File: src/rtl/seq_csla_multiplier.sv
// Sequential shift-add multiplier: one partial product per cycle through a single
// carry-select adder that can run exact or with an approximate low block.

module param_csla #(
  parameter int W      = 8,
  parameter int APPROX = 0,
  parameter int BLK    = 4
) (
  input  logic [W-1:0] a,
  input  logic [W-1:0] b,
  input  logic         cin,
  output logic [W-1:0] sum,
  output logic         cout
);
  localparam int NB = (W + BLK - 1) / BLK;

  logic [NB:0] c;
  assign c[0] = cin;
  assign cout = c[NB];

  for (genvar i = 0; i < NB; i++) begin : g_blk
    localparam int LO = i * BLK;
    localparam int BW = (W - LO < BLK) ? (W - LO) : BLK;
    if (APPROX != 0 && i == 0 && NB > 1) begin : g_apx
      // Lower block is an OR-adder; its carry is guessed from the top bit pair only.
      assign sum[LO +: BW] = a[LO +: BW] | b[LO +: BW] | {{(BW-1){1'b0}}, c[i]};
      assign c[i+1]        = a[LO+BW-1] & b[LO+BW-1];
    end else begin : g_sel
      logic [BW:0] s0, s1;
      assign s0 = {1'b0, a[LO +: BW]} + {1'b0, b[LO +: BW]};
      assign s1 = {1'b0, a[LO +: BW]} + {1'b0, b[LO +: BW]} + {{BW{1'b0}}, 1'b1};
      assign {c[i+1], sum[LO +: BW]} = c[i] ? s1 : s0;
    end
  end
endmodule

module seq_csla_multiplier #(
  parameter int WIDTH  = 8,
  parameter int APPROX = 1
) (
  input  logic               clk,
  input  logic               rst,
  input  logic               start,
  input  logic [WIDTH-1:0]   a,
  input  logic [WIDTH-1:0]   b,
  output logic               in_ready,
  output logic               busy,
  output logic               out_valid,
  input  logic               out_ready,
  output logic [2*WIDTH-1:0] product,
  output logic               cg_en
);
  localparam int CW = $clog2(WIDTH);

  typedef enum logic [1:0] {IDLE, RUN, DONE} state_t;

  state_t           state;
  logic [WIDTH-1:0] mcand, hi, lo, sum;
  logic             cout_reg, cout;
  logic [CW-1:0]    cnt;
  logic             cout_n;
  logic [WIDTH-1:0] hi_n, lo_n;

  param_csla #(.W(WIDTH), .APPROX(APPROX)) u_add (
    .a(hi), .b(mcand), .cin(1'b0), .sum(sum), .cout(cout)
  );

  // Capture-then-shift of {cout_reg, hi, lo}; the vacated top bit is always zero.
  always_comb begin
    if (lo[0]) {cout_n, hi_n, lo_n} = {1'b0, cout, sum, lo[WIDTH-1:1]};
    else       {cout_n, hi_n, lo_n} = {1'b0, cout_reg, hi, lo[WIDTH-1:1]};
  end

  assign in_ready  = (state == IDLE);
  assign busy      = (state == RUN);
  assign out_valid = (state == DONE);
  assign cg_en     = (state == RUN) && lo[0];

  always_ff @(posedge clk or posedge rst) begin
    if (rst) begin
      state    <= IDLE;
      mcand    <= '0;
      hi       <= '0;
      lo       <= '0;
      cout_reg <= 1'b0;
      cnt      <= '0;
      product  <= '0;
    end else begin
      case (state)
        IDLE: if (start) begin
          if (a == '0 || b == '0) begin
            product <= '0;
            state   <= DONE;
          end else begin
            mcand    <= a;
            hi       <= '0;
            lo       <= b;
            cout_reg <= 1'b0;
            cnt      <= '0;
            state    <= RUN;
          end
        end
        RUN: begin
          hi       <= hi_n;
          lo       <= lo_n;
          cout_reg <= cout_n;
          cnt      <= cnt + 1'b1;
          if (cnt == CW'(WIDTH - 1)) begin
            product <= {hi_n, lo_n};
            state   <= DONE;
          end
        end
        DONE: if (out_ready) state <= IDLE;
        default: state <= IDLE;
      endcase
    end
  end
endmodule
File: config.mk
export PLATFORM = ihp-sg13g2
export DESIGN_NAME = seq_csla_multiplier
export DESIGN_NICKNAME = d
export VERILOG_FILES = /design/src/rtl/seq_csla_multiplier.sv
export SDC_FILE = /design/constraint.sdc
export NUM_CORES = 1
export LEC_CHECK = 0
export ABC_CLOCK_PERIOD_IN_PS = 1740
export BUFFER_PORTS_ARGS = -buffer_cell sg13g2_buf_4
export CORE_ASPECT_RATIO = 0.6
export CORE_MARGIN = 20
export CORE_UTILIZATION = 40
export CTS_BUF_LIST = sg13g2_buf_2
export CTS_CLUSTER_SIZE = 8
export DETAILED_ROUTE_END_ITERATION = 12
export SYNTH_ARGS = -nofsm -noshare
export SYNTH_HDL_FRONTEND = slang
export SYNTH_HIERARCHICAL = 1
export SYNTH_SLANG_ARGS = --single-unit
File: constraint.sdc
create_clock -name clk -period 1.74 [get_ports clk]
set_input_delay 0.522 -clock clk [delete_from_list [all_inputs] [get_ports clk]]
set_output_delay 0.522 -clock clk [all_outputs]
set_load 0.01 [all_outputs]
==> summary.md, run 1 <==
| Metric | Value |
|---|---|
| H-tree Lvls | `3` |
| Post-synthesis net count | `236` |
| Clock latency on the worst-skew pair | `260 ps` |
| Max-fanout violation count | `0` |
| P&R area growth vs syn | `15.7%` |
| Vias in the first global route | `1,860` |
| DP HPWL | `6.01 mm` |
| Chip Height | `119 um` |
| Initial antenna violation count | `0` |
| First-pass GRT wire length | `11.7 mm` |
| Mapped Avg Cell Area | `19.3 um2` |
| Final Core Density | `48.5%` |
| Post-synth design cell area | `0.00417 mm2` |
| HP Class | `reg -> reg` |
| Tot Pwr | `4.08 mW` |
| Fin cells | `277` |
| 1st-iter DRT viols | `121` |
| Die Area | `0.0204 mm2` |
| Reg clk slew, reported paths | `70 ps` |
| ANT nets after route | `0` |
| Place WS | `61.1 ps` |
| CP Launch Type | `flip-flop` |
| Crit-path max FO | `8` |
| Number of I/O port buffers | `39` |
| GRT Resource Usage Total | `5.16%` |
| Slew HR | `87.2%` |
| Crit path kind | `reg -> out` |
| Max Slew Vio Count | `0` |
| Status | `finished, final reports clean` |
| Fin worst setup slack | `134 ps` |
| Fmax | `0.623 GHz` |
| Core ar. | `0.00994 mm2` |
| Final Hold Fails | `0` |
| Cell area power density | `847 mW/mm2` |
| CTS Buffer Depth | `2` |
| Maxcap violations | `0` |
| Share of layout cells above drive strength 1 | `23.5%` |
| Hold Buf Count CTS | `0` |
| I/O pin count | `40` |
| Total grt overflow | `0` |
| Wire length per cell | `27.2 um` |
| Yosys warnings | `4` |
| Sequential share of the synthesized area | `52.9%` |
| # rows | `20` |
| Total Wirelength | `7.53 mm` |
| Xor-xnor portion of the synthesized cell area | `2.79%` |
| # fillers | `572` |
| #FFs+latches synth | `45` |
| Routability-driven placement congestion ratio | `0.487` |
| CTS root buf | `buf_2` |
| Routed length on Metal2 | `3.43 mm` |
| Post-synth top area share | `52.9%` |
| Cells after Synth | `216` |
| Combinational family with the most area after synthesis | `simple AND/OR/NAND/NOR gates` |
| PostCTS Resize Cnt | `0` |
| Highest-count cells in the layout ignoring fill and taps | `dfrbpq_1 (45), buf_4 (39), buf_1 (20)` |
| Initial Util | `41.9%` |
| Leak | `347 nW` |
| Setup-failing EPs final | `0` |
| Setup TNS | `0 ps` |
| Critical path required time | `1220 ps` |
| Clock sink count | `45` |
| Placed Instance Area | `0.00472 mm2` |
| DRT Pass-1 Iters | `4` |
| Fin crit share | `92.3%` |
| Worst hold slack | `309 ps` |
| Worst clock skew | `9.76 ps` |
| Pin count of the biggest net entering global routing | `9` |
| Synth top area cells | `dfrbpq_1 (53%), mux2_1 (7.4%), a21o_1 (5.2%)` |
| Final Critical Period | `1610 ps` |
| VDD IR max | `0.00538 V` |
| Antenna cell count | `0` |
| Compound-Gate Fraction of Synth Area | `12.2%` |
| Metal4 WL | `64 um` |
| Metal3 routed WL | `4.03 mm` |
| # Post-CTS Setup Buffers | `0` |
| Die Width | `172 um` |
| Via count | `1,672` |
| CP Data Arrival Time | `1080 ps` |
| RSZ-0062 raised after global routing | `no` |
| CP Capture Type | `output port` |
| Simple-gate area share of the yosys netlist | `14.4%` |
| Distinct cells, synth | `30` |
| Final Cell Area | `0.00482 mm2` |
| DRC Markers | `0` |
| Number of vias per cell | `6.04` |
| CTS tree | `built` |
| Final net count | `296` |
| Largest area contributor in the netlist | `dfrbpq_1` |
| Placed cells | `265` |
| Commonest non-fill, non-tap cell in the layout | `dfrbpq_1` |
| Worst slew pin tran | `320 ps` |
| Mux share of post-synthesis cell area | `11.7%` |
| # Taps | `0` |
| Inserted Clock Buffers | `9` |
## registers in the layout (all words and copies together) (netlist names)
| signal | count |
|---|---|
| state | 2 |
| cnt | 3 |
| hi | 8 |
| mcand | 8 |
| lo | 8 |
| product | 16 |
## power breakdown
part           total, mW  switching [mW]  internal (mW)
clock network      0.331           0.223          0.108
registers           2.25           0.228           2.02
logic               1.50           0.653          0.849
total               4.08            1.10           2.98
## final cells by class
class | instances | area, um2 | area share (%)
Sequential cell | 45 | 2200 | 45.7
Multi-Input combinational cell | 145 | 1710 | 35.6
Timing Repair Buffer | 60 | 720 | 14.9
Clock buffer | 9 | 81.6 | 1.69
Inverter | 14 | 76.2 | 1.58
Clock inverter | 3 | 16.3 | 0.339
Tie cell | 1 | 7.26 | 0.151
## metal layers
layer   GRT usage [%]  up-vias  part of all wire [%]
Metal1              -      893                     -
Metal2           10.5      758                    46
Metal3           10.0       19                    54
Metal4          0.135        2                  0.85
Metal5              0        -                 0.027
## cells by family after synthesis
family / count (synthesis)
buf+inv: 25
mux: 26
flops: 45
simple gates: 63
other cells: 1
xor+xnor: 8
compound gates: 48
## path summary, 6_finish.rpt
kind / slack (ps) / endpoint / cells past startpoint / start
worst max-delay path: 130 / busy / 4 / state[0]
worst min-delay path: 310 / product[1] / 2 / product[1]
worst max register to register: 390 / product[14] / 8 / mcand[3]
worst min register to register: 310 / product[1] / 2 / product[1]
max in group asynchronous: 770 / product[14] / 4 / rst
min in group asynchronous: 700 / product[5] / 3 / rst
## Yosys cell counts
cell / n
o21ai_1: 15
xnor2_1: 5
mux2_1: 17
and3_1: 3
a221oi_1: 2
dfrbpq_1: 45
buf_8: 1
or3_1: 1
buf_1: 2
buf_2: 4
mux2_2: 9
nand2b_1: 4
nor4_2: 4
nand4_1: 1
buf_4: 3
a21oi_1: 13
nor2_1: 13
and2_1: 3
nor2_2: 1
nor2b_1: 9
nor3_1: 7
or2_1: 4
xor2_1: 3
nand2_1: 11
buf_16: 1
or2_2: 2
inv_1: 14
a22oi_1: 1
tielo: 1
a21o_1: 17
## critical path, stage by stage (launching register included)
cell and delay [ps]:
dfrbpq_1 270, nand2b_1 150, inv_1 140, buf_1 150, buf_4 120
Note: power is estimated with default switching activity, not from simulation.
==> run 2, diff against run 1 <==
--- a/config.mk
+++ b/config.mk
@@ -6,7 +6,7 @@
 export NUM_CORES = 1
 export LEC_CHECK = 0
 export ABC_CLOCK_PERIOD_IN_PS = 1740
-export BUFFER_PORTS_ARGS = -buffer_cell sg13g2_buf_4
+export BUFFER_PORTS_ARGS = -buffer_cell sg13g2_buf_2
 export CORE_ASPECT_RATIO = 0.6
 export CORE_MARGIN = 20
 export CORE_UTILIZATION = 40
==> run 2 against run 1 <==
  * Clock power is 3% lower
  * Sequential share of layout area is 2.0 points higher
  * Via count fell by 2.3%
  * Critical path depth stayed put
  * Sequential power barely moved
  * Maximum frequency is 2.7% higher
  * Design area is 4.3% lower
  * Register-to-register slack barely moved
  * Routed wire length fell by 3.8%
==> summary.md, run 2 (same netlist as run 1, synthesis figures left out) <==
| Metric | Value |
|---|---|
| Status | `finished, final reports clean (unchanged)` |
| Maxcap violations | `0 (unchanged)` |
| Routed length on Metal2 | `3.52 mm (was 3.43 mm)` |
| Worst hold slack | `304 ps (was 309 ps)` |
| Metal4 WL | `50 um (was 64 um)` |
| I/O pin count | `40 (unchanged)` |
| Max-fanout violation count | `0 (unchanged)` |
| Crit-path cells | `nand2b_2 > inv_1 > buf_2 > buf_2 (was nand2b_1 > inv_1 > buf_1 > buf_4)` |
| VDD IR max | `0.00484 V (was 0.00538 V)` |
| P&R area growth vs syn | `10.8% (was 15.7%)` |
| Initial antenna violation count | `0 (unchanged)` |
| Inserted Clock Buffers | `9 (unchanged)` |
| Antenna cell count | `0 (unchanged)` |
| Slew HR | `88.6% (was 87.2%)` |
| Crit-path slowest cell | `dfrbpq_1 (unchanged)` |
| CP Data Arrival Time | `1040 ps (was 1080 ps)` |
| # Taps | `0 (unchanged)` |
| Number of vias per cell | `5.92 (was 6.04)` |
| DP HPWL | `5.77 mm (was 6.01 mm)` |
| Final net count | `295 (was 296)` |
| Max Slew Vio Count | `0 (unchanged)` |
| GRT Resource Usage Total | `4.98% (was 5.16%)` |
| RSZ-0062 raised after global routing | `no (unchanged)` |
| 1st-iter DRT viols | `78 (was 121)` |
| Routability-driven placement congestion ratio | `0.490 (was 0.487)` |
| Highest-count cells in the layout ignoring fill and taps | `buf_2 (54), dfrbpq_1 (45), inv_1 (17), a21o_1 (17), mux2_1 (17) (was dfrbpq_1 (45), buf_4 (39), buf_1 (20))` |
| Core ar. | `0.00994 mm2 (unchanged)` |
| H-tree Lvls | `3 (unchanged)` |
| DRC Markers | `0 (unchanged)` |
| Chip Height | `119 um (unchanged)` |
| First-pass GRT wire length | `11.2 mm (was 11.7 mm)` |
| Fin cells | `276 (was 277)` |
| Initial Util | `41.9% (unchanged)` |
| Leak | `353 nW (was 347 nW)` |
| CTS Buffer Depth | `2 (unchanged)` |
| HP Class | `reg -> reg (unchanged)` |
| Cell area power density | `862 mW/mm2 (was 847 mW/mm2)` |
| Final Hold Fails | `0 (unchanged)` |
| Fin crit share | `89.9% (was 92.3%)` |
| CP Launch Type | `flip-flop (unchanged)` |
| Die Width | `172 um (unchanged)` |
| Final Core Density | `46.4% (was 48.5%)` |
| Clock latency on the worst-skew pair | `260 ps (about the same)` |
| Setup-failing EPs final | `0 (unchanged)` |
| CTS root buf | `buf_2 (unchanged)` |
| Via count | `1,634 (was 1,672)` |
| Hold Buf Count CTS | `0 (unchanged)` |
| Total Wirelength | `7.24 mm (was 7.53 mm)` |
| Worst clock skew | `5.33 ps (was 9.76 ps)` |
| Most common cell on crit path | `buf_2` |
| Share of layout cells above drive strength 1 | `25.7% (was 23.5%)` |
| Slowest cell delay on critical path | `280 ps (was 270 ps)` |
| CTS tree | `built (unchanged)` |
| Crit-path max FO | `8 (unchanged)` |
| Clock sink count | `45 (unchanged)` |
| Number of I/O port buffers | `39 (unchanged)` |
| Fmax | `0.639 GHz (was 0.623 GHz)` |
| Total grt overflow | `0 (unchanged)` |
| Critical path required time | `1220 ps (about the same)` |
| CP Capture Type | `output port (unchanged)` |
| ANT nets after route | `0 (unchanged)` |
| Worst slew pin tran | `286 ps (was 320 ps)` |
| Crit path kind | `reg -> out (unchanged)` |
| Placed cells | `264 (was 265)` |
| # rows | `20 (unchanged)` |
| Vias in the first global route | `1,778 (was 1,860)` |
| Biggest register | `product (unchanged)` |
| Pin count of the biggest net entering global routing | `9 (unchanged)` |
| Commonest non-fill, non-tap cell in the layout | `buf_2 (was dfrbpq_1)` |
| Final Critical Period | `1560 ps (was 1610 ps)` |
| Reg clk slew, reported paths | `70 ps (about the same)` |
| Setup TNS | `0 ps (unchanged)` |
| Wire length per cell | `26.2 um (was 27.2 um)` |
| Metal3 routed WL | `3.67 mm (was 4.03 mm)` |
| DRT Pass-1 Iters | `4 (unchanged)` |
| Max reg flops | `16 (unchanged)` |
| Die Area | `0.0204 mm2 (unchanged)` |
## run 2: cell count changes in the layout (fill, tap and decap cells not counted), sizes merged
cell  change
buf       -1
## run 2: routing by layer
layer / GRT usage, % / part of all wire, % / up-vias
Metal5: 0 / 0 / -
Metal2: 10.8 / 49 / 730
Metal3: 9.24 / 51 / 14
Metal4: 0 / 0.69 / 0
Metal1: - / - / 890
## run 2: worst max-delay path, delay by kind of cell (launching register included)
kind          cells  cell delay [ps]
buf+inv           3              340
flops             1              280
simple gates      1              160
## run 2: path summary, 6_finish.rpt
check                      slack (ps)           to  cells past startpoint        from
min reg2reg                       300   product[2]                      2  product[2]
min in group asynchronous         620   product[5]                      2         rst
max                               180         busy                      4    state[0]
max reg2reg                       380  product[14]                      8    mcand[3]
min                               300   product[2]                      2  product[2]
max in group asynchronous         790        hi[1]                      4         rst
## run 2: timing repair
| action | in CTS | in global routing |
|---|---|---|
| setup buffers | 0 | 0 |
| endpoints found under the setup margin | 0 | 1 |
| gates resized for setup | 0 | 1 |
## run 2: where the power goes
| group | switching (mW) | internal [mW] |
|---|---|---|
| combinational | 0.628 | 0.775 |
| clock | 0.214 | 0.107 |
| sequential | 0.229 | 2.02 |
## run 2: layout make-up
class	count	area, um2
Clock buffer	9	81.6
Clock inverter	3	16.3
Fill cell	602	5330
Inverter	14	76.2
Multi-Input combinational cell	145	1720
Sequential cell	45	2200
Tie cell	1	7.26
Timing Repair Buffer	59	510
## run 2: through the flow
stage               cell area [um2]  total power, mW  setup slack [ps]
global placement               4510             3.68               170
global route                   4620             4.19              84.0
floorplan                      4170             3.36               225
finish                         4620             3.98               175
CTS                            4610             4.00              82.7
detailed placement             4510             3.69               140
==> run 3, diff against run 2 <==
--- a/config.mk
+++ b/config.mk
@@ -5,7 +5,7 @@
 export SDC_FILE = /design/constraint.sdc
 export NUM_CORES = 1
 export LEC_CHECK = 0
-export ABC_CLOCK_PERIOD_IN_PS = 1740
+export ABC_CLOCK_PERIOD_IN_PS = 1560
 export BUFFER_PORTS_ARGS = -buffer_cell sg13g2_buf_2
 export CORE_ASPECT_RATIO = 0.6
 export CORE_MARGIN = 20
==> constraint.sdc (replaced) <==
create_clock -name clk -period 1.56 [get_ports clk]
set_input_delay 0.468 -clock clk [delete_from_list [all_inputs] [get_ports clk]]
set_output_delay 0.468 -clock clk [all_outputs]
set_load 0.01 [all_outputs]
==> run 3 against run 2 <==
  * Critical path type unchanged
  * Sequential power grew 12%
  * Via count grew 1.4%
  * Routed wire length grew 1.9%
  * Count of clock-buffer cells in the layout is the same
  * Non-clock buffer count grew 3
  * Utilization grew 0.64 points
  * Setup slack lost 32 ps
  * Combinational power grew 14%
  * Register-to-register slack lost 180 ps
  * Clock skew grew 5.0 ps
==> summary.md, run 3 (same netlist as run 1, synthesis figures left out) <==
| Metric | Value |
|---|---|
| Status | `finished, final reports clean (unchanged)` |
| Clock latency on the worst-skew pair | `270 ps (was 260 ps)` |
| Critical path required time | `1090 ps (was 1220 ps)` |
| I/O pin count | `40 (unchanged)` |
| First-pass GRT wire length | `11.7 mm (was 11.2 mm)` |
| CP Capture Type | `output port (unchanged)` |
| Die Area | `0.0204 mm2 (unchanged)` |
| P&R area growth vs syn | `12.3% (was 10.8%)` |
| Slew HR | `90.1% (was 88.6%)` |
| RSZ-0062 raised after global routing | `no (unchanged)` |
| DRT Pass-1 Iters | `4 (unchanged)` |
| Worst clock skew | `10.3 ps (was 5.33 ps)` |
| Maxcap violations | `0 (unchanged)` |
| Final Core Density | `47.1% (was 46.4%)` |
| Highest-count cells in the layout ignoring fill and taps | `buf_2 (48), dfrbpq_1 (44), buf_1 (18) (was buf_2 (54), dfrbpq_1 (45), inv_1 (17), a21o_1 (17), mux2_1 (17))` |
| Crit path kind | `reg -> out (unchanged)` |
| H-tree Lvls | `3 (unchanged)` |
| DRC Markers | `0 (unchanged)` |
| Wire length per cell | `26.4 um (was 26.2 um)` |
| Core ar. | `0.00994 mm2 (unchanged)` |
| Pin count of the biggest net entering global routing | `9 (unchanged)` |
| HP Class | `reg -> reg (unchanged)` |
| Final net count | `298 (was 295)` |
| Crit-path max FO | `8 (unchanged)` |
| CP Launch Type | `flip-flop (unchanged)` |
| Clock sink count | `45 (unchanged)` |
| # fillers | `599 (was 602)` |
| CP Data Arrival Time | `950 ps (was 1040 ps)` |
| Max reg flops | `16 (unchanged)` |
| Max-fanout violation count | `0 (unchanged)` |
| Chip Height | `119 um (unchanged)` |
| Routability-driven placement congestion ratio | `0.486 (was 0.490)` |
| Placed Instance Area | `0.00457 mm2 (was 0.00451 mm2)` |
| Inserted Clock Buffers | `9 (unchanged)` |
| ANT nets after route | `0 (unchanged)` |
| Number of I/O port buffers | `39 (unchanged)` |
| Reg clk slew, reported paths | `70 ps (about the same)` |
| Antenna cell count | `0 (unchanged)` |
| Setup-failing EPs final | `0 (unchanged)` |
| Initial antenna violation count | `0 (unchanged)` |
| Die Width | `172 um (unchanged)` |
| Total Wirelength | `7.37 mm (was 7.24 mm)` |
| Initial Util | `41.9% (unchanged)` |
| Fin cells | `279 (was 276)` |
| Fmax | `0.706 GHz` |
| Number of vias per cell | `5.94 (was 5.92)` |
| Worst slew pin tran | `248 ps (was 286 ps)` |
| Commonest non-fill, non-tap cell in the layout | `buf_2 (unchanged)` |
| Max Slew Vio Count | `0 (unchanged)` |
| 1st-iter DRT viols | `57 (was 78)` |
| GRT Resource Usage Total | `5.18% (was 4.98%)` |
| Hold Buf Count CTS | `0 (unchanged)` |
| Final Cell Area | `0.00468 mm2 (was 0.00462 mm2)` |
| # Taps | `0 (unchanged)` |
| Via count | `1,657 (was 1,634)` |
| Final Critical Period | `1420 ps` |
| # rows | `20 (unchanged)` |
| Share of layout cells above drive strength 1 | `25.4% (was 25.7%)` |
| Placed cells | `266 (was 264)` |
| Leak | `350 nW (was 353 nW)` |
| VDD IR max | `0.0307 V (was 0.00484 V)` |
| CTS Buffer Depth | `2 (unchanged)` |
| DP HPWL | `5.84 mm (was 5.77 mm)` |
| CTS root buf | `buf_2 (unchanged)` |
| Final Hold Fails | `0 (unchanged)` |
| CTS tree | `built (unchanged)` |
| Cell area power density | `958 mW/mm2 (was 862 mW/mm2)` |
| Vias in the first global route | `1,835 (was 1,778)` |
| Total grt overflow | `0 (unchanged)` |
| Biggest register | `product (unchanged)` |
| Fin crit share | `90.8%` |
[run 3: changes by cell type in the layout (fill, tap and decap cells not counted), sizes merged]
cell | previous run | this run
buf | 68 | 71
[run 3: per-layer routing]
layer	global-route usage (%)	routed length (um)	vias up
Metal3	9.80	3860	8
Metal4	0	19	0
Metal1	-	-	892
Metal2	11.0	3490	757
Metal5	0	0	-
[run 3: metrics by stage]
step / TNS [ps] / setup slack [ps] / power (mW) / hold slack (ps)
floorplan: 0 / 98.6 / 3.75 / 270
global placement: 0 / 22.0 / 4.12 / 288
detailed placement: -136 / -23.9 / 4.15 / 289
CTS: 0 / 71.1 / 4.52 / 308
global route: 0 / 45.9 / 4.74 / 332
finish: 0 / 143 / 4.48 / 304
[run 3: worst max-delay path, cell delays in order, from the launching register on]
cell and delay [ps]:
dfrbpq_1 230, nand2b_1 140, inv_2 120, and2_1 110
buf_2 80
[run 3: where the power goes]
part	switching [mW]	total (mW)	internal, mW
clock	0.250	0.370	0.120
combinational	0.710	1.60	0.886
sequential	0.257	2.52	2.26
total	1.22	4.48	3.27
[run 3: area by class of cell]
cell class              count  area, um2  share of cell area (%)
multi-input cells         145       1710                    36.6
repair buffers             62        575                    12.3
inverters                  14       78.0                    1.67
clock buffers               9       81.6                    1.74
clock inverters             3       16.3                   0.349
flip-flops and latches     45       2210                    47.2
tie cells                   1       7.26                   0.155
[run 3: what timing repair did]
action | CTS | global route
setup buffers | 1 | 0
pin swaps | 0 | 0
cloned | 0 | 0
setup endpoints to repair | 2 | 1
gates resized for setup | 1 | 1
[run 3: final timing paths]
check | from | endpoint | cells past startpoint | slack, ps
min reg2reg | product[2] | product[2] | 2 | 300
max | state[1] | cg_en | 4 | 140
max in group asynchronous | rst | mcand[5] | 3 | 680
min in group asynchronous | rst | hi[5] | 2 | 570
min | product[2] | product[2] | 2 | 300
max reg2reg | hi[3] | product[14] | 8 | 200
